[src/rtl/c_fetch_pkg.sv]
// Shared state encoding and helpers for the RV32IC fetch sequencer.
package c_fetch_pkg;

  typedef enum logic [1:0] {
    S_FETCH = 2'd0,
    S_WAIT  = 2'd1,
    S_OUT   = 2'd2
  } state_t;

  localparam logic [31:0] NOP_INST = 32'h0000_0013;

  function automatic logic is_c(input logic [15:0] hw);
    return hw[1:0] != 2'b11;
  endfunction

endpackage

[src/rtl/c_fetch_align.sv]
// Combinational realignment of one fetched word against the leftover halfword.
// Produces the instruction to emit (if any) and the new halfword buffer contents.
module c_fetch_align
  import c_fetch_pkg::*;
(
  input  logic [31:0] i_rdata,
  input  logic [15:0] i_hw_buf,
  input  logic        i_hw_valid,
  input  logic        i_fpc1,
  output logic        o_emit,
  output logic [31:0] o_inst,
  output logic        o_is_c,
  output logic [15:0] o_hw_buf,
  output logic        o_hw_valid
);

  logic w_lo_c;
  logic w_hi_c;

  assign w_lo_c = is_c(i_rdata[15:0]);
  assign w_hi_c = is_c(i_rdata[31:16]);

  always_comb begin
    o_emit     = 1'b1;
    o_inst     = i_rdata;
    o_is_c     = 1'b0;
    o_hw_buf   = i_rdata[31:16];
    o_hw_valid = 1'b0;
    if (i_hw_valid) begin
      // Buffered low half of a 32-bit instruction; the new upper half stays buffered.
      o_inst     = {i_rdata[15:0], i_hw_buf};
      o_hw_valid = 1'b1;
    end else if (i_fpc1) begin
      // Odd target: only the upper halfword belongs to the stream.
      o_emit     = w_hi_c;
      o_is_c     = w_hi_c;
      o_inst     = {16'h0000, i_rdata[31:16]};
      o_hw_valid = !w_hi_c;
    end else if (w_lo_c) begin
      o_is_c     = 1'b1;
      o_inst     = {16'h0000, i_rdata[15:0]};
      o_hw_valid = 1'b1;
    end
  end

endmodule

[src/rtl/c_fetch_ctrl.sv]
// Fetch sequencer: owns the fetch PC, issues word requests, emits one whole
// 16/32-bit instruction per decode handshake without realignment bubbles.
module c_fetch_ctrl #(
  parameter logic [31:0] RESET_PC = 32'h0000_0000,
  parameter logic [31:0] NOP_INST = 32'h0000_0013
) (
  input  logic        clk,
  input  logic        reset,
  input  logic        redirect_i,
  input  logic [31:0] redirect_pc_i,
  output logic        imem_req_o,
  input  logic        imem_gnt_i,
  output logic [31:0] imem_addr_o,
  input  logic        imem_rvalid_i,
  input  logic [31:0] imem_rdata_i,
  output logic        inst_valid_o,
  input  logic        inst_ready_i,
  output logic [31:0] inst_o,
  output logic [31:0] inst_pc_o,
  output logic        inst_is_c_o
);

  import c_fetch_pkg::*;

  state_t      r_state, w_state;
  logic [31:0] r_fpc, w_fpc;
  logic [31:0] r_faddr, w_faddr;
  logic [15:0] r_hw_buf, w_hw_buf;
  logic        r_hw_valid, w_hw_valid;
  logic        r_drop, w_drop;
  logic        r_req, w_req;
  logic        r_inst_valid, w_inst_valid;
  logic [31:0] r_inst, w_inst;
  logic [31:0] r_inst_pc, w_inst_pc;
  logic        r_inst_is_c, w_inst_is_c;

  logic        w_fire;
  logic        w_accept;
  logic        w_al_emit;
  logic [31:0] w_al_inst;
  logic        w_al_is_c;
  logic [15:0] w_al_hw_buf;
  logic        w_al_hw_valid;

  assign w_fire   = r_req & imem_gnt_i;
  assign w_accept = r_inst_valid & inst_ready_i;

  c_fetch_align u_align (
    .i_rdata    (imem_rdata_i),
    .i_hw_buf   (r_hw_buf),
    .i_hw_valid (r_hw_valid),
    .i_fpc1     (r_fpc[1]),
    .o_emit     (w_al_emit),
    .o_inst     (w_al_inst),
    .o_is_c     (w_al_is_c),
    .o_hw_buf   (w_al_hw_buf),
    .o_hw_valid (w_al_hw_valid)
  );

  always_comb begin
    w_state      = r_state;
    w_fpc        = r_fpc;
    w_faddr      = r_faddr;
    w_hw_buf     = r_hw_buf;
    w_hw_valid   = r_hw_valid;
    w_drop       = r_drop;
    w_inst_valid = 1'b0;
    w_inst       = NOP_INST;
    w_inst_pc    = r_inst_pc;
    w_inst_is_c  = 1'b0;

    case (r_state)
      S_FETCH: begin
        if (w_fire) begin
          w_state = S_WAIT;
          w_faddr = r_faddr + 32'd4;
        end
      end
      S_WAIT: begin
        if (imem_rvalid_i) begin
          if (r_drop) begin
            w_drop  = 1'b0;
            w_state = S_FETCH;
          end else begin
            w_hw_buf   = w_al_hw_buf;
            w_hw_valid = w_al_hw_valid;
            if (w_al_emit) begin
              w_state      = S_OUT;
              w_inst_valid = 1'b1;
              w_inst       = w_al_inst;
              w_inst_is_c  = w_al_is_c;
              w_inst_pc    = r_fpc;
            end else begin
              w_state = S_FETCH;
            end
          end
        end
      end
      S_OUT: begin
        if (!w_accept) begin
          w_inst_valid = 1'b1;
          w_inst       = r_inst;
          w_inst_is_c  = r_inst_is_c;
        end else begin
          w_fpc = r_fpc + (r_inst_is_c ? 32'd2 : 32'd4);
          // A compressed leftover goes out next cycle without touching memory.
          if (r_hw_valid && is_c(r_hw_buf)) begin
            w_inst_valid = 1'b1;
            w_inst       = {16'h0000, r_hw_buf};
            w_inst_is_c  = 1'b1;
            w_inst_pc    = w_fpc;
            w_hw_valid   = 1'b0;
          end else begin
            w_state = S_FETCH;
          end
        end
      end
      default: w_state = S_FETCH;
    endcase

    if (redirect_i) begin
      w_fpc        = redirect_pc_i & 32'hFFFF_FFFE;
      w_faddr      = redirect_pc_i & 32'hFFFF_FFFC;
      w_hw_valid   = 1'b0;
      w_inst_valid = 1'b0;
      w_inst       = NOP_INST;
      w_inst_is_c  = 1'b0;
      // A response still in flight must be swallowed before refetching; one
      // arriving this very cycle is already consumed, so nothing is left to drop.
      if ((r_state == S_WAIT && !imem_rvalid_i) || (r_state == S_FETCH && w_fire)) begin
        w_drop  = 1'b1;
        w_state = S_WAIT;
      end else begin
        w_drop  = 1'b0;
        w_state = S_FETCH;
      end
    end

    w_req = (w_state == S_FETCH);
  end

  always_ff @(posedge clk or posedge reset) begin
    if (reset) begin
      r_state      <= S_FETCH;
      r_fpc        <= RESET_PC & 32'hFFFF_FFFE;
      r_faddr      <= RESET_PC & 32'hFFFF_FFFC;
      r_hw_buf     <= 16'h0000;
      r_hw_valid   <= 1'b0;
      r_drop       <= 1'b0;
      r_req        <= 1'b0;
      r_inst_valid <= 1'b0;
      r_inst       <= NOP_INST;
      r_inst_pc    <= RESET_PC;
      r_inst_is_c  <= 1'b0;
    end else begin
      r_state      <= w_state;
      r_fpc        <= w_fpc;
      r_faddr      <= w_faddr;
      r_hw_buf     <= w_hw_buf;
      r_hw_valid   <= w_hw_valid;
      r_drop       <= w_drop;
      r_req        <= w_req;
      r_inst_valid <= w_inst_valid;
      r_inst       <= w_inst;
      r_inst_pc    <= w_inst_pc;
      r_inst_is_c  <= w_inst_is_c;
    end
  end

  assign imem_req_o   = r_req;
  assign imem_addr_o  = r_faddr;
  assign inst_valid_o = r_inst_valid;
  assign inst_o       = r_inst;
  assign inst_pc_o    = r_inst_pc;
  assign inst_is_c_o  = r_inst_is_c;

endmodule
[config.mk]
export PLATFORM = ihp-sg13g2
export DESIGN_NAME = c_fetch_ctrl
export DESIGN_NICKNAME = d
export VERILOG_FILES = /design/src/rtl/c_fetch_pkg.sv /design/src/rtl/c_fetch_align.sv /design/src/rtl/c_fetch_ctrl.sv
export SDC_FILE = /design/constraint.sdc
export NUM_CORES = 1
export LEC_CHECK = 0
export ABC_AREA = 1
export ABC_CLOCK_PERIOD_IN_PS = 3850
export BUFFER_PORTS_ARGS = -buffer_cell sg13g2_buf_2
export CORE_UTILIZATION = 45
export DETAILED_ROUTE_END_ITERATION = 10
export MAX_ROUTING_LAYER = Metal4
export PLACE_DENSITY = 0.68
export SKIP_LAST_GASP = 1
export SLEW_MARGIN = 5
export SYNTH_ARGS = -nofsm -noshare
export SYNTH_HDL_FRONTEND = slang
export SYNTH_SLANG_ARGS = --single-unit
[constraint.sdc]
create_clock -name clk -period 3.85 [get_ports clk]
set_input_delay 0.77 -clock clk [delete_from_list [all_inputs] [get_ports clk]]
set_output_delay 0.77 -clock clk [all_outputs]
set_load 0.05 [all_outputs]
[ihp-sg13g2_excerpts/config.mk]
# Excerpt of ihp-sg13g2/config.mk
# A value set with ?= is a default, which the design's own settings replace.
export DONT_USE_CELLS += \
sg13g2_lgcp_1 \
sg13g2_sighold \
sg13g2_slgcp_1 \
sg13g2_dfrbp_2
export IO_PLACER_V ?= Metal2
export IO_PLACER_H ?= Metal3
export MIN_ROUTING_LAYER    ?= Metal2
export MAX_ROUTING_LAYER    ?= Metal5
[ihp-sg13g2_excerpts/tech.lef]
# Excerpt of ihp-sg13g2/lef/sg13g2_tech.lef
LAYER Metal1
  TYPE ROUTING ;
  DIRECTION HORIZONTAL ;
  PITCH 0.42 ;
  WIDTH 0.16 ;
END Metal1
LAYER Metal2
  TYPE ROUTING ;
  DIRECTION VERTICAL ;
  PITCH 0.48 ;
  WIDTH 0.20 ;
END Metal2
LAYER Metal3
  TYPE ROUTING ;
  DIRECTION HORIZONTAL ;
  PITCH 0.42 ;
  WIDTH 0.20 ;
END Metal3
LAYER Metal4
  TYPE ROUTING ;
  DIRECTION VERTICAL ;
  PITCH 0.48 ;
  WIDTH 0.20 ;
END Metal4
LAYER Metal5
  TYPE ROUTING ;
  DIRECTION HORIZONTAL ;
  PITCH 0.42 ;
  WIDTH 0.20 ;
END Metal5
# Excerpt of ihp-sg13g2/lef/sg13g2_stdcell.lef
SITE CoreSite
  CLASS CORE ;
  SIZE 0.48 BY 3.78 ;
END CoreSite
[ihp-sg13g2_excerpts/setRC.tcl]
# Excerpt of ihp-sg13g2/setRC.tcl
# kohm/um and pF/um, for estimates until the routed wires are extracted.
set_layer_rc -layer Metal2 -resistance 2.53519E-03 -capacitance 1.69121E-04
set_layer_rc -layer Metal3 -resistance 1.54329E-03 -capacitance 1.82832E-04
set_layer_rc -layer Metal4 -resistance 6.31424E-04 -capacitance 1.66454E-04
set_layer_rc -layer Metal5 -resistance 6.84051E-04 -capacitance 8.57431E-05
set_wire_rc -signal -resistance 2.07259E-03 -capacitance 1.73072E-04
set_wire_rc -clock -resistance 2.48603E-03 -capacitance 1.44812E-04
[ihp-sg13g2_excerpts/cells.lib]
/* Parts of the Liberty data used for synthesis and timing (excerpt, values as in the source).
   Cells: for some kinds of gate, the type with the most total area after synthesis of the first
   run. Some cells of the worst setup path after layout of the first run are included. Some of that
   path's arcs have their delay table, in full. Everything else is left out. */
/* ihp-sg13g2/lib/sg13g2_stdcell_typ_1p20V_25C.lib */
library (sg13g2_stdcell_typ_1p20V_25C) {
  delay_model : table_lookup;
  capacitive_load_unit (1,pf);
  leakage_power_unit : "1pW";
  time_unit : "1ns";
  voltage_unit : "1V";
  input_threshold_pct_fall : 50;
  input_threshold_pct_rise : 50;
  nom_temperature : 25;
  nom_voltage : 1.2;
  output_threshold_pct_fall : 50;
  output_threshold_pct_rise : 50;
  slew_lower_threshold_pct_fall : 20;
  slew_lower_threshold_pct_rise : 20;
  slew_upper_threshold_pct_fall : 80;
  slew_upper_threshold_pct_rise : 80;
  operating_conditions (sg13g2_stdcell_typ_1p20V_25C) {
    process : 1;
    temperature : 25;
    voltage : 1.2;
  }
  lu_table_template (TIMING_DELAY_7x7ds1) {
    variable_1 : input_net_transition;
    variable_2 : total_output_net_capacitance;
  }
  cell (sg13g2_dfrbpq_1) {
    area : 48.9888;
    cell_leakage_power : 510.516;
    pin (Q) {
      direction : "output";
      function : "IQ";
    }
    pin (CLK) {
      direction : "input";
      capacitance : 0.00276968;
    }
    pin (D) {
      direction : "input";
      capacitance : 0.00141962;
    }
    pin (RESET_B) {
      direction : "input";
      capacitance : 0.00508666;
    }
    ff (IQ,IQN) {
      clear : "RESET_B'";
      clocked_on : "CLK";
      next_state : "D";
    }
  }
  cell (sg13g2_inv_8) {
    area : 18.144;
    pin (Y) {
      direction : "output";
      function : "!(A)";
      timing () {
        related_pin : "A";
        timing_sense : negative_unate;
        timing_type : combinational;
        cell_fall (TIMING_DELAY_7x7ds1) {
          index_1 ("0.0186, 0.0966, 0.174, 0.3294, 0.6408, 1.263, 2.5074");
          index_2 ("0.001, 0.1872, 0.312, 0.5184, 0.864, 1.44, 2.4");
          values ( \
            "0.0159371, 0.0723144, 0.107146, 0.164706, 0.26106, 0.421597, 0.689141", \
            "0.0310848, 0.117886, 0.155919, 0.214725, 0.311194, 0.471667, 0.73927", \
            "0.0387197, 0.151832, 0.196554, 0.260868, 0.359994, 0.520693, 0.788143", \
            "0.0482215, 0.202612, 0.260273, 0.338249, 0.449549, 0.617043, 0.885419", \
            "0.0610033, 0.277622, 0.355669, 0.458757, 0.597622, 0.791836, 1.07819", \
            "0.0778976, 0.381385, 0.493128, 0.634615, 0.822966, 1.07065, 1.41234", \
            "0.0993741, 0.516814, 0.678424, 0.88408, 1.14375, 1.48657, 1.93235" \
          );
        }
      }
    }
    pin (A) {
      direction : "input";
      capacitance : 0.0224507;
    }
  }
  cell (sg13g2_nand2_1) {
    area : 7.2576;
    cell_leakage_power : 81.2456;
    pin (Y) {
      direction : "output";
      function : "!(A*B)";
    }
    pin (A) {
      direction : "input";
      capacitance : 0.00288593;
    }
    pin (B) {
      direction : "input";
      capacitance : 0.00297812;
    }
  }
  cell (sg13g2_o21ai_1) {
    area : 9.072;
    cell_leakage_power : 126.64;
    pin (Y) {
      direction : "output";
      function : "!((A1+A2)*B1)";
    }
    pin (A1) {
      direction : "input";
      capacitance : 0.00337155;
    }
    pin (A2) {
      direction : "input";
      capacitance : 0.0033406;
    }
    pin (B1) {
      direction : "input";
      capacitance : 0.00320963;
    }
  }
  cell (sg13g2_xnor2_1) {
    area : 14.5152;
    pin (Y) {
      direction : "output";
      function : "!(A^B)";
      timing () {
        related_pin : "B";
        timing_sense : non_unate;
        timing_type : combinational;
        cell_fall (TIMING_DELAY_7x7ds1) {
          index_1 ("0.0186, 0.0966, 0.174, 0.3294, 0.6408, 1.263, 2.5074");
          index_2 ("0.001, 0.0234, 0.039, 0.0648, 0.108, 0.18, 0.3");
          values ( \
            "0.0417193, 0.137047, 0.201079, 0.306714, 0.483506, 0.778165, 1.26886", \
            "0.0675306, 0.173567, 0.238452, 0.344595, 0.521668, 0.816716, 1.30723", \
            "0.0833229, 0.204682, 0.272579, 0.380088, 0.557519, 0.852631, 1.3439", \
            "0.103702, 0.256029, 0.332223, 0.44697, 0.62826, 0.924057, 1.41522", \
            "0.127592, 0.335639, 0.429565, 0.561897, 0.759877, 1.06631, 1.56026", \
            "0.154377, 0.452272, 0.576103, 0.743953, 0.978479, 1.3217, 1.84264", \
            "0.190643, 0.607598, 0.784516, 1.01205, 1.31491, 1.73413, 2.3301" \
          );
        }
      }
    }
    pin (A) {
      direction : "input";
      capacitance : 0.00562179;
    }
    pin (B) {
      direction : "input";
      capacitance : 0.00508831;
    }
  }
}
# After elaboration in Yosys (flattened, before gate mapping)
# Cells that the tools add are included.
classes:
  add_sub_neg: 2
  eq_ne: 14
  mux: 62
  bitwise_logic: 3
  reduce_logical: 22
ops:
  columns: ["operator", "n"]
  rows:
  - ["$mux W32", 19]
  - ["$pmux W32 S2", 2]
  - ["$add A32 B3 Y32", 1]
  - ["$add A32 B3 Y32 const B", 1]
  - ["$mux W1", 28]
  - ["$mux W16", 1]
  - ["$mux W2", 7]
  - ["$ne A2 B2 Y1 const B", 7]
  - ["$reduce_bool A2 Y1", 7]
  - ["$ne A3 B3 Y1 const B", 4]
  - ["$pmux W1 S2", 3]
  - ["$pmux W2 S3", 1]
  - ["$reduce_and A2 Y1", 3]
  - ["$reduce_and A6 Y1", 1]
  - ["$reduce_and A5 Y1", 1]
  - ["$logic_not A2 Y1", 2]
  - ["$logic_and A1 B1 Y1", 3]
  - ["$mux W3", 1]
  - ["$reduce_and A3 Y1", 1]
  - ["$reduce_bool A3 Y1", 1]
  - ["$and A1 B1 Y1", 2]
  - ["$eq A2 B1 Y1 const B", 1]
  - ["$eq A2 B2 Y1 const B", 1]
  - ["$logic_not A1 Y1", 2]
  - ["other kinds (3)", 3]
word_totals:
  register_bits: 151
  input_bits: 70
  out_inout_bits: 99

# Depth between registers and ports, before layout
# Gate-level depths: netlist of the first run.
depth:
  word_depth: 9
  ltp_mapped: 17
  mapped_depth_nobuf: 16

# By module
# From an unflattened synthesis of the first run, not the netlist that was laid out.
unflattened:
  hier_cells: 1043
  area_unflattened_um2: 14892.1
modules_own_cells:
  columns: ["mod", "instances", "cells_each", "area_per_inst_um2", "seq_area_each_um2"]
  rows:
  - ["c_fetch_ctrl", 1, 849, 13233.8, 7152.4]
  - ["c_fetch_align", 1, 194, 1658.4, 0.0]

# Worst setup path after synthesis of the first run
# Ideal clock, no wire load.
synth_timing:
  path_type: "register -> register"
  start: "reg r_faddr[2] (netlist: imem_addr_o[2])"
  end: "reg r_faddr[31] (netlist: imem_addr_o[31])"
  setup_ns: 0.121
  t_arrival_ns: 2.265
  path_slack_ns: 1.463
  stages_incl_launch_ff: 16
  n_path_buf: 0
  path_cell_list: "dfrbpq_1 nand3_1 nor2_2 nand4_1 nor3_2 nand4_1 nor2_1 nand2_1 nor2_1 nand4_1 nor3_1 nand4_1 nor3_2 nand4_1 nand2_1 nand2_1"
synth_via:
  elab_chain_cells: 4
synth_rtl:
  columns: ["element", "line_no", "text"]
  rows:
  - ["start, declared", "c_fetch_ctrl.sv:27", "logic [31:0] r_faddr, w_faddr;"]
  - ["start signal, assigned", "c_fetch_ctrl.sv:146", "r_faddr <= RESET_PC & 32'hFFFF_FFFC;"]
  - ["start signal, assigned", "c_fetch_ctrl.sv:158", "r_faddr <= w_faddr;"]
  - ["$add A32 B3 Y32", "c_fetch_ctrl.sv:76", "w_faddr = r_faddr + 32'd4;"]
  - ["$mux W32", "c_fetch_ctrl.sv:74", "if (w_fire) begin"]
  - ["$mux W32", "c_fetch_ctrl.sv:72", "case (r_state)"]
  - ["$mux W32", "c_fetch_ctrl.sv:121", "if (redirect_i) begin"]
# No other way between the ends. The select of a mux whose other input is x is not followed.
# A chain may end at the register's enable or synchronous reset.

# Worst setup path after layout of the first run
layout_timing:
  start: "reg r_fpc[1]"
  end: "reg r_inst_pc[30] (netlist: inst_pc_o[30])"
layout_via:
  elab_chain_cells: 4
  word_cells_on_any_way: 8
layout_rtl:
  columns: ["element", "line_no", "text"]
  rows:
  - ["start, declared", "c_fetch_ctrl.sv:26", "logic [31:0] r_fpc, w_fpc;"]
  - ["start signal, assigned", "c_fetch_ctrl.sv:145", "r_fpc <= RESET_PC & 32'hFFFF_FFFE;"]
  - ["start signal, assigned", "c_fetch_ctrl.sv:157", "r_fpc <= w_fpc;"]
  - ["$add A32 B3 Y32 or $mux W1 (tied branches)", "c_fetch_ctrl.sv:105, c_fetch_align.sv:33", null]
  - ["$mux W32 or $mux W1 (tied branches)", "c_fetch_ctrl.sv:107, c_fetch_align.sv:29", null]
  - ["$mux W32 or $ne A2 B1 Y1 (tied branches)", null, null]
  - ["$pmux W32 S2 or $reduce_and A6 Y1 (tied branches)", null, null]
  - ["end signal, assigned", "c_fetch_ctrl.sv:165", "r_inst_pc <= w_inst_pc;"]
  - ["end, declared", "c_fetch_ctrl.sv:34", "logic [31:0] r_inst_pc, w_inst_pc;"]
# Parallel ways exist; a longest one is shown, timed or not. The select of a mux whose other input is x is not followed.

# The excerpt's cells in the synthesized netlist of the first run
synth_cells_by_type:
  columns: ["cell_type", "n", "total_area_um2"]
  rows:
  - ["dfrbpq_1", 146, 7152.4]
  - ["o21ai_1", 140, 1270.1]
  - ["nand2_1", 120, 870.9]
  - ["xnor2_1", 36, 522.5]
  - ["inv_8", 1, 18.1]
  - ["other types (21)", 480, 4045.1]
  - ["total", 923, 13879.2]

# Worst setup path after layout of the first run, arc by arc
# Extracted parasitics: loads include the wires, and delays are computed at the effective capacitance, not at the whole load.
layout_path_start:
  path_type: "register -> register"
  launch_clk_at_ns: 0.3757
layout_path_arcs:
  columns: ["cell_type", "arc", "edges", "input_wire_delay_ns", "input_slew_ns", "output_load_pF", "arc_delay_ns", "out_arrival_ns"]
  rows:
  - ["dfrbpq_1", "CLK->Q", "rise->rise", 0.0000, 0.0288, 0.0367, 0.2633, 0.6390]
  - ["inv_8", "A->Y", "rise->fall", 0.0004, 0.1540, 0.0126, 0.0434, 0.6828]
  - ["nand2_2", "A->Y", "fall->rise", 0.0001, 0.0311, 0.0229, 0.0567, 0.7396]
  - ["nand4_1", "A->Y", "rise->fall", 0.0005, 0.0663, 0.0176, 0.2092, 0.9493]
  - ["nor3_2", "C->Y", "fall->rise", 0.0002, 0.2217, 0.0177, 0.1778, 1.1273]
  - ["nand4_1", "A->Y", "rise->fall", 0.0003, 0.1642, 0.0222, 0.2874, 1.4150]
  - ["nor3_2", "C->Y", "fall->rise", 0.0005, 0.2797, 0.0256, 0.2343, 1.6498]
  - ["nand4_1", "A->Y", "rise->fall", 0.0007, 0.2193, 0.0242, 0.3262, 1.9767]
  - ["nor3_2", "C->Y", "fall->rise", 0.0005, 0.3023, 0.0197, 0.2073, 2.1845]
  - ["nand4_1", "A->Y", "rise->fall", 0.0000, 0.1874, 0.0213, 0.2887, 2.4732]
  - ["nor3_2", "C->Y", "fall->rise", 0.0003, 0.2748, 0.0228, 0.2180, 2.6915]
  - ["nand2_2", "A->Y", "rise->fall", 0.0004, 0.2020, 0.0124, 0.1013, 2.7932]
  - ["nor2_2", "B->Y", "fall->rise", 0.0001, 0.0750, 0.0159, 0.0977, 2.8910]
  - ["xnor2_1", "B->Y", "rise->fall", 0.0002, 0.0879, 0.0099, 0.1064, 2.9976]
  - ["o21ai_1", "A2->Y", "fall->rise", 0.0001, 0.0773, 0.0088, 0.1373, 3.1349]
  - ["nand2_1", "A->Y", "rise->fall", 0.0001, 0.1255, 0.0031, 0.0693, 3.2043]
layout_path_end:
  t_arrival_ns: 3.2044
  required_time_ns: 4.0947
  path_slack_ns: 0.8903

==> metrics, run 1 <==
Syn-to-layout area delta=23.7%; leak pwr=931 nW; ys flop type=dfrbpq_1; slowest CP cell=nand4_1; CP peak stage delay=about 330 ps; Syn Area/Cell=roughly 15 um2; setup tns final=0 ps; FF-to-FF Start=r_fpc[1]; number of synthesized register bits=about 150; Die Y=about 210 um; Relative slew margins=approximately 74%; top cell type's share of synthesized area=between 50% and 60%; Crit. End Element=flop; Worst Skew=between 10 and 15 ps; Yosys cell types=26; setup bufs post-CTS=0; clock latency on the worst-skew pair=~380 ps; clock net sink count=around 150; CTS buffer count=just under 50; CORE AREA=slightly above 30000 um2; DR iter-0 viols=about 320; Max Buffers Root-to-Sink=3; critical path data arrival time=around 3200 ps; hold-critical path depth=2; RSZ-0062 raised after global routing=false; crit path cell chain=inv_8 > nand2_2 > nand4_1 > nor3_2 > nand4_1 > nor3_2 > nand4_1 > nor3_2 > nand4_1 > nor3_2 > nand2_2 > nor2_2 > xnor2_1 > o21ai_1 > nand2_1; setup violators final=0; PostCTS Resize Cnt=0; CTS Hold Bufs=0; Max Cap Violations=0; Die ar.=44400 um2; status=finished with violations; Synth area leader=dfrbpq_1; largest net degree at the start of global routing=17; drt wl/cell=~27 um; reg2reg end=inst_pc_o[30]; routed via count=7079; final instance area=about 17000 um2; Initial Util=a little under half; routability cong.=roughly 0.69; sequential-to-total area share from yosys stat=around 52%; post-route minimum period=a little under 3000 ps; Tcrit/Tclk final=between 70% and 80%; total I/O pin count=169; placed cell area=about 16000 um2; hold endpoint=inst_o[4]; Clock power frac=30.8%; total gr overflow=0; cell area power density=about 340 nW/um2; max-fanout violation count=1; Logic pwr share=around 23%; VDD IR max=7.11 mV; first-pass GRT wire length=just under 50000 um; failing checks=max-fanout violations; fillers=roughly 1700; vias in the first global route=between 7000 and 8000; FP Rows=46; Worst-path clk slew=30 ps; hold_sp=inst_o[4]; CP top delay family=simple AND/OR/NAND/NOR gates; ANT nets after route=0; Die X=approximately 210 um; Post-Syn Area=around 14000 um2; Cells after Synth=923; Startpoint Class=flop; nets@finish=about 1200; CP bufs+invs=1; Metal4 routed WL=approximately 1100 um; Internal=~4.2 mW; Slew Viols, Final=0; Hold WC Path Type=reg -> reg; critical path required time=4090 ps; wl on Metal2=~16000 um; critical-path maximum fanout=4; Reg power frac=a little under half; Sw Share=between 20% and 30%; Synth area leaders=dfrbpq_1 (52%), o21ai_1 (9.2%), nand2_1 (6.3%); Post-DP HPWL=between 20000 and 30000 um; cell count of the worst reg-to-reg path=15; reg2reg setup slack=between 800 and 900 ps; root buf cell=buf_8; Warnings, synthesis=1; drt total wl=between 30000 and 40000 um; initial antenna violation count=0; Worst-Margin Slew=647 ps; DRC=0; All-Layer GR Usage=between 10% and 20%; critical path class=reg -> reg; Net Switching=approximately 1.6 mW; PortBufs=164; number of diodes=0; maximum clock rate=between 300 and 400 MHz; final hold viol count=0; n_taps=0; hold_ws=slightly below 300 ps; H-tree depth=5; Metal3 wire len=between 10000 and 15000 um; CTS tree=done; drt via density=5.97; DR pass1 iterations=4; share of cells above drive strength 1=between 10% and 20%
-- flip-flops by register name (all words and copies together), names as in the netlist, 16 cells and up --
register,cells
inst_o,32
inst_pc_o,31
r_fpc,31
r_hw_buf,16
imem_addr_o,30
-- stage by stage --
stage / setup WS [ps] / std cells / utilization, % / power, mW
2_1_floorplan: 383 / 925 / - / 3.63
3_3_place_gp: 1120 / 1122 / 51.2 / 4.01
3_5_place_dp: 979 / 1122 / 51.2 / 4.03
4_1_cts: 916 / 1185 / 56.4 / 5.82
5_1_grt: 625 / 1185 / 56.4 / 6.03
6_report: 890 / 1185 / 56.4 / 5.80
-- power groups by stage --
stage / clock network (mW) / registers [mW] / logic [mW]
2_1_floorplan: 0 / 3.10 / 0.530
3_3_place_gp: 0 / 2.71 / 1.30
3_5_place_dp: 0 / 2.72 / 1.31
4_1_cts: 1.80 / 2.71 / 1.31
5_1_grt: 1.87 / 2.74 / 1.42
6_report: 1.79 / 2.71 / 1.31
-- Yosys cell counts, types with 2 or more instances --
| library cell | n |
|---|---|
| nand2b_1 | 6 |
| nor2_2 | 2 |
| xor2_1 | 3 |
| and2_1 | 3 |
| buf_1 | 55 |
| nand2_1 | 120 |
| nor3_2 | 6 |
| nand4_1 | 14 |
| a21o_1 | 9 |
| nand3_1 | 25 |
| nor2b_1 | 5 |
| dfrbpq_1 | 146 |
| a22oi_1 | 74 |
| a21oi_1 | 85 |
| xnor2_1 | 36 |
| nand2_2 | 3 |
| nor2_1 | 38 |
| inv_1 | 131 |
| a221oi_1 | 5 |
| nor3_1 | 12 |
| o21ai_1 | 140 |
-- worst max path at each step --
stage,start,end,cells past startpoint
3_3_place_gp,r_fpc[1],inst_pc_o[30],15
5_1_grt,r_fpc[1],inst_pc_o[30],15
2_1_floorplan,reset,imem_addr_o[10],1
4_1_cts,r_fpc[1],inst_pc_o[30],15
6_report,r_fpc[1],inst_pc_o[30],15
3_5_place_dp,r_fpc[1],inst_pc_o[30],15
-- logic make-up (layout without fill, tap and decap cells) --
| logic type | count (synthesis) | in the layout | share of synthesized area (%) |
|---|---|---|---|
| other | 1 | 3 | 0.0523 |
| buffers and inverters | 188 | 448 | 8.47 |
| and+or+nand+nor | 234 | 234 | 13.8 |
| xor gates and xnor gates | 39 | 39 | 4.08 |
| muxes | 1 | 1 | 0.131 |
| AOI/OAI and AO/OA | 314 | 314 | 21.9 |
| DFF | 146 | 146 | 51.5 |
-- layer usage --
layer   vias to the layer above  GRT usage (%)  part of all wire [%]
Metal1                     3738              -                     -
Metal2                     3176           23.0                    51
Metal3                      165           15.5                    46
Metal4                        0          0.379                   3.4
Metal5                        -              -                     0
-- layout make-up --
cell class              instances  area (um2)  area share, %
repair buffers                253        2140           12.4
clock buffers                  49        1500           8.76
flip-flops and latches        146        7150           41.7
clock inverters                14        76.2          0.444
multi-input cells             588        5550           32.3
tie cells                       3        21.8          0.127
inverters                     132         731           4.26
-- cell usage in the layout (no fill, tap or decap) --
| cell | synthesis | layout |
|---|---|---|
| nor2b_1 | 5 | 5 |
| a22oi_1 | 74 | 74 |
| buf_8 | 0 | 33 |
| buf_16 | 1 | 16 |
| buf_2 | 0 | 165 |
| nand2b_1 | 6 | 6 |
| nor2_1 | 38 | 38 |
| xor2_1 | 3 | 3 |
| a21oi_2 | 1 | 1 |
| mux2_1 | 1 | 1 |
| nand2_2 | 3 | 3 |
| nand2_1 | 120 | 120 |
| and2_1 | 3 | 3 |
| a21oi_1 | 85 | 85 |
| nor2_2 | 2 | 2 |
| inv_8 | 1 | 1 |
| tielo | 1 | 3 |
| o21ai_1 | 140 | 140 |
| nand3_1 | 25 | 25 |
| dfrbpq_1 | 146 | 146 |
| a21o_1 | 9 | 9 |
| nor3_2 | 6 | 6 |
| a221oi_1 | 5 | 5 |
| nand4_1 | 14 | 14 |
| xnor2_1 | 36 | 36 |
| nor3_1 | 12 | 12 |
| inv_1 | 131 | 145 |
| buf_1 | 55 | 88 |
-- worst reg2reg max path: stages, from the launching register on --
cell,delay (ps)
dfrbpq_1,260
inv_8,40
nand2_2,60
nand4_1,210
nor3_2,180
nand4_1,290
nor3_2,230
nand4_1,330
nor3_2,210
nand4_1,290
nor3_2,220
nand2_2,100
nor2_2,100
xnor2_1,110
o21ai_1,140
nand2_1,70
Note: power is estimated with default switching activity, not from simulation.
==> run 2: changes to the inputs <==
--- a/config.mk
+++ b/config.mk
@@ -5,8 +5,8 @@
 export SDC_FILE = /design/constraint.sdc
 export NUM_CORES = 1
 export LEC_CHECK = 0
-export ABC_AREA = 1
-export ABC_CLOCK_PERIOD_IN_PS = 3850
+export ABC_AREA = 0
+export ABC_CLOCK_PERIOD_IN_PS = 2900
 export BUFFER_PORTS_ARGS = -buffer_cell sg13g2_buf_2
 export CORE_UTILIZATION = 45
 export DETAILED_ROUTE_END_ITERATION = 10
==> constraint.sdc (replaced) <==
create_clock -name clk -period 2.9 [get_ports clk]
set_input_delay 0.58 -clock clk [delete_from_list [all_inputs] [get_ports clk]]
set_output_delay 0.58 -clock clk [all_outputs]
set_load 0.05 [all_outputs]
==> metrics, run 2 <==
commonest non-fill, non-tap cell in the layout=buf_2; placed cell area=around 16000 um2; Max Buffers Root-to-Sink=3; CP bufs+invs=4; number of synthesized register bits=between 100 and 150; Simple-Gate Fraction of Synth Area=22.4%; final hold viol count=0; routability cong.=between 0.6 and 0.7; drt total wl=32100 um; number of diodes=0; Metal4 routed WL=between 600 and 700 um; reg2reg setup slack=about 1000 ps; PostCTS Resize Cnt=0; Crit. End Element=flop; Relative slew margins=75.2%; ANT nets after route=0; CTS Hold Bufs=0; hold-critical path depth=2; fillers=about 1800; Startpoint Class=flop; post-synthesis mux area share=7.10%; CORE AREA=about 32000 um2; Tcrit/Tclk final=about 64%; initial antenna violation count=0; CP top delay family=buffers and inverters; critical path data arrival time=roughly 2100 ps; Final WS setup=roughly 1000 ps; Total Power=between 7 and 8 mW; nets@finish=between 1000 and 1500; Worst-path clk slew=roughly 30 ps; DRC=0; Initial Util=a little under half; max FFs per register=32; slowest CP cell=dfrbpq_1; drt via density=6.18; first-pass GRT wire length=just under 50000 um; Synth area leaders=dfrbpq_1 (48%), mux2_1 (7.1%), xnor2_1 (4.0%); Post-Syn Area=14800 um2; commonest cells after routing, fill and taps aside=buf_2 (166), dfrbpq_1 (146), buf_1 (100); Worst-Margin Slew=~620 ps; count leader, synth=dfrbpq_1; DR iter-0 viols=321; cell count of the worst reg-to-reg path=9; Cells after Synth=between 800 and 900; failing checks=max-fanout violations; post-synthesis compound-gate area fraction=9.12%; Top Layer Used=Metal4; Metal3 wire len=15700 um; leak pwr=1010 nW; critical path class=reg -> reg; n_taps=0; final instance area=17900 um2; Max Cap Violations=0; PortBufs=164; clock latency on the worst-skew pair=~370 ps; critical-path maximum fanout=8; hold_sp=inst_o[22]; clock net sink count=146; total gr overflow=0; largest net degree at the start of global routing=17; share of cells above drive strength 1=19.9%; Worst Skew=around 3.9 ps; setup tns final=0 ps; hold endpoint=inst_o[22]; Syn-to-layout area delta=20.7%; cell area power density=roughly 410 nW/um2; post-synthesis xor/xnor area fraction=6.76%; Warnings, synthesis=1; crit path cell chain=nor2b_1 > buf_1 > buf_1 > nand3_1 > o21ai_1 > nand2b_1 > buf_1 > buf_1 > o21ai_1; Place WS=between 700 and 800 ps; vias in the first global route=7426; FP Rows=47; critical path required time=roughly 3100 ps; CP peak stage delay=approximately 230 ps; Synth area leader=dfrbpq_1; reg2reg end=inst_o[7]; Die X=roughly 220 um; critical path's most frequent cell=buf_1; DR pass1 iterations=5; Slew Viols, Final=0; Post-DP HPWL=between 20000 and 30000 um; setup violators final=0; status=finished with violations; VDD IR max=between 10 and 15 mV; total I/O pin count=roughly 170; routed via count=6969; CTS tree=done; maximum clock rate=roughly 540 MHz; Die ar.=roughly 47000 um2; H-tree depth=5; Die Y=about 220 um; root buf cell=buf_8; wl on Metal2=roughly 16000 um; post-route minimum period=1870 ps; setup bufs post-CTS=0; Syn Area/Cell=approximately 17 um2; FF-to-FF Start=inst_valid_o; Hold WC Path Type=reg -> reg; drt wl/cell=~28 um; top cell types by occurrence after synthesis=dfrbpq_1 (146), nand2_1 (74), nor2_1 (61), buf_1 (58), mux2_1 (58); RSZ-0062 raised after global routing=false; largest family of logic cells by synthesized area=simple AND/OR/NAND/NOR gates; max-fanout violation count=1; ys flop type=dfrbpq_1; top cell type's share of synthesized area=48.3%; CTS buffer count=49; All-Layer GR Usage=12.6%; Yosys cell types=31; sequential-to-total area share from yosys stat=a little under 50%
==> run 2: changes by cell type after synthesis, moves of 20 or more <==
cell / change
nand4_1: +25
nor2b_1: +20
a21oi_1: -41
xor2_1: +25
mux2_1: +57
o21ai_1: -83
buf_2: +24
a22oi_1: -56
nand3_1: +21
nor2_1: +23
nand2_1: -46
inv_1: -101
==> run 2: per-layer routing <==
layer   track usage (%)  vias up
Metal5                -        -
Metal1                -     3650
Metal3             16.1      134
Metal2             20.7     3185
Metal4                0        0
==> run 2: layout make-up <==
type                    count  area (um2)  share of cell area, %
clock inverters            14        76.2                  0.426
multi-input cells         620        6730                   37.6
flip-flops and latches    146        7150                   40.0
inverters                  30         165                  0.923
repair buffers            266        2230                   12.5
tie cells                   3        21.8                  0.122
clock buffers              49        1500                   8.41
==> run 2: worst max-delay path by stage <==
stage	startpoint	endpoint	slack (ps)	depth (start not counted)
global placement	imem_rvalid_i	inst_pc_o[13]	790	8
CTS	inst_valid_o	inst_o[7]	1060	9
floorplan	reset	imem_addr_o[10]	840	1
finish	inst_valid_o	inst_o[7]	1030	9
global route	inst_valid_o	inst_o[10]	860	9
detailed placement	imem_rvalid_i	inst_pc_o[21]	730	8
==> run 2: cell families (layout without fill, tap and decap cells) <==
family	count (synthesis)	count (layout)
buffers and inverters	118	359
other	1	3
muxes	58	58
DFF	146	146
xor gates and xnor gates	69	69
AOI/OAI and AO/OA	136	136
and+or+nand+nor	357	357
==> run 2: metrics by stage <==
stage	utilization, %	hold slack [ps]	instances
after floorplan	-	263	887
after global placement	50.7	272	1065
after detailed placement	50.7	276	1065
after CTS	55.6	283	1128
after global routing	55.6	298	1128
final	55.6	279	1128
==> run 2: power breakdown <==
part	internal (mW)	switching, mW
Clock	1.65	0.721
Combinational	0.509	0.946
Sequential	3.30	0.201
Total	5.45	1.87
==> run 2: worst reg2reg max path, stage by stage (launching register included) <==
cell	delay, ps
dfrbpq_1	230
nor2b_1	140
buf_1	180
buf_1	200
nand3_1	200
o21ai_1	110
nand2b_1	210
buf_1	190
buf_1	170
o21ai_1	110
==> run 3: changes to the inputs <==
--- a/config.mk
+++ b/config.mk
@@ -5,13 +5,13 @@
 export SDC_FILE = /design/constraint.sdc
 export NUM_CORES = 1
 export LEC_CHECK = 0
-export ABC_AREA = 0
-export ABC_CLOCK_PERIOD_IN_PS = 2900
+export ABC_AREA = 1
+export ABC_CLOCK_PERIOD_IN_PS = 1600
 export BUFFER_PORTS_ARGS = -buffer_cell sg13g2_buf_2
 export CORE_UTILIZATION = 45
 export DETAILED_ROUTE_END_ITERATION = 10
 export MAX_ROUTING_LAYER = Metal4
-export PLACE_DENSITY = 0.68
+export PLACE_DENSITY = 0.71
 export SKIP_LAST_GASP = 1
 export SLEW_MARGIN = 5
 export SYNTH_ARGS = -nofsm -noshare
==> constraint.sdc (replaced) <==
create_clock -name clk -period 1.6 [get_ports clk]
set_input_delay 0.32 -clock clk [delete_from_list [all_inputs] [get_ports clk]]
set_output_delay 0.32 -clock clk [all_outputs]
set_load 0.05 [all_outputs]
==> metrics, run 3 (synthesis gave the netlist of run 1 again) <==
final instance area=between 15000 and 20000 um2; routability cong.=roughly 0.70; DR iter-0 viols=~430; clock latency on the worst-skew pair=between 300 and 400 ps; DR pass1 iterations=4; CTS tree=done; Relative slew margins=a little over four fifths; root buf cell=buf_8; Worst-path clk slew=30 ps; Place WS=-439 ps; setup violators final=between 40 and 50; max FFs per register=32; placed cell area=16400 um2; DRC=0; drt total wl=roughly 35000 um; critical-path maximum fanout=3; H-tree depth=5; Startpoint Class=flop; commonest cells after routing, fill and taps aside=buf_2 (184), buf_1 (184), dfrbpq_1 (141); vias in the first global route=between 8000 and 9000; All-Layer GR Usage=between 10% and 20%; share of cells above drive strength 1=22.6%; CORE AREA=30500 um2; Hold WC Path Type=in -> reg; Post-DP HPWL=27200 um; critical path class=reg -> reg; post-route minimum period=2110 ps; max-fanout violation count=1; number of diodes=0; total gr overflow=0; failing checks=max-fanout violations, negative setup slack; clock net sink count=~150; total I/O pin count=around 170; largest net degree at the start of global routing=17; critical path required time=1850 ps; RSZ-0062 raised after global routing=true; first-pass GRT wire length=between 50000 and 60000 um; Max Buffers Root-to-Sink=3; Die Y=about 210 um; Final WS setup=-507 ps; CTS buffer count=slightly below 50; ANT nets after route=0; nets@finish=between 1000 and 1500; PortBufs=between 150 and 200; initial antenna violation count=0; routed via count=7881; Slew Viols, Final=0; Die X=between 200 and 250 um; cell area power density=slightly below 800 nW/um2; leak pwr=slightly below 900 nW; critical path data arrival time=about 2400 ps; drt via density=~6; VDD IR max=9.61 mV; status=finished with violations; hold_ws=132 ps; Tcrit/Tclk final=132%; Max Cap Violations=0; maximum clock rate=around 470 MHz; Worst Skew=around 7.5 ps; FP Rows=46; Worst-Margin Slew=378 ps; Die ar.=between 40000 and 50000 um2; final hold viol count=0; drt wl/cell=26.9 um; Syn-to-layout area delta=32.7%; n_taps=0; Initial Util=45.6%; Crit. End Element=flop
-- run 3: critical path: stages (launching register included) --
cell      delay [ps]
dfrbpq_2         180
nand3_1          120
nor2_2            80
nand4_1          150
nor3_2           150
nand4_1          140
buf_2            120
nor2_2            60
nand2_2           60
nor2_2            60
nand4_1          150
nor3_2           140
nand4_1          110
buf_2            110
nor3_2           130
nand4_1          120
nand2_1           60
nand2_1           40
-- run 3: what timing repair did --
action / 4_1_cts / 5_1_grt
hold buffers: 0 / 0
setup endpoints to repair: 45 / 59
gates resized for setup: 16 / 28
pin swaps: 17 / 35
setup buffers: 57 / 16
-- run 3: area by class of cell --
cell class                 instances  area [um2]
clock buffer                      49        1500
clock inverter                    14        76.2
fill                            1604       12000
inverter                         132         748
multi-input combinational        588        5670
sequential                       146        7160
tie                                3        21.8
timing repair buffer             379        3240
-- run 3: final timing paths --
path | start | end | slack [ps] | depth (start not counted)
worst max register to register | imem_addr_o[4] | imem_addr_o[31] | -510 | 17
min in group asynchronous | reset | imem_addr_o[17] | 200 | 2
worst min register to register | inst_o[26] | inst_o[26] | 290 | 2
worst max-delay path | imem_addr_o[4] | imem_addr_o[31] | -510 | 17
worst min-delay path | imem_rdata_i[28] | r_hw_buf[12] | 130 | 3
max in group asynchronous | reset | inst_pc_o[3] | 860 | 4
-- run 3: power by group --
part | switching [mW] | internal, mW
logic | 2.34 | 1.08
clock network | 1.32 | 2.99
registers | 0.334 | 6.16
total | 4.00 | 10.2
-- run 3: routing by layer --
metal / routed length [um] / GRT usage [%] / vias up
Metal1: - / - / 3989
Metal2: 17900 / 26.5 / 3621
Metal3: 15600 / 16.6 / 271
Metal4: 1760 / 0.120 / 0
Metal5: 0 / - / -
-- run 3: stage by stage --
step	total power [mW]	setup TNS (ps)	instances	util, %
2_1_floorplan	8.71	-15710	925	-
3_3_place_gp	9.84	-7790	1216	54.0
3_5_place_dp	9.90	-9660	1216	54.0
4_1_cts	14.2	-13500	1333	60.7
5_1_grt	14.8	-18780	1311	60.5
6_report	14.2	-12550	1311	60.5
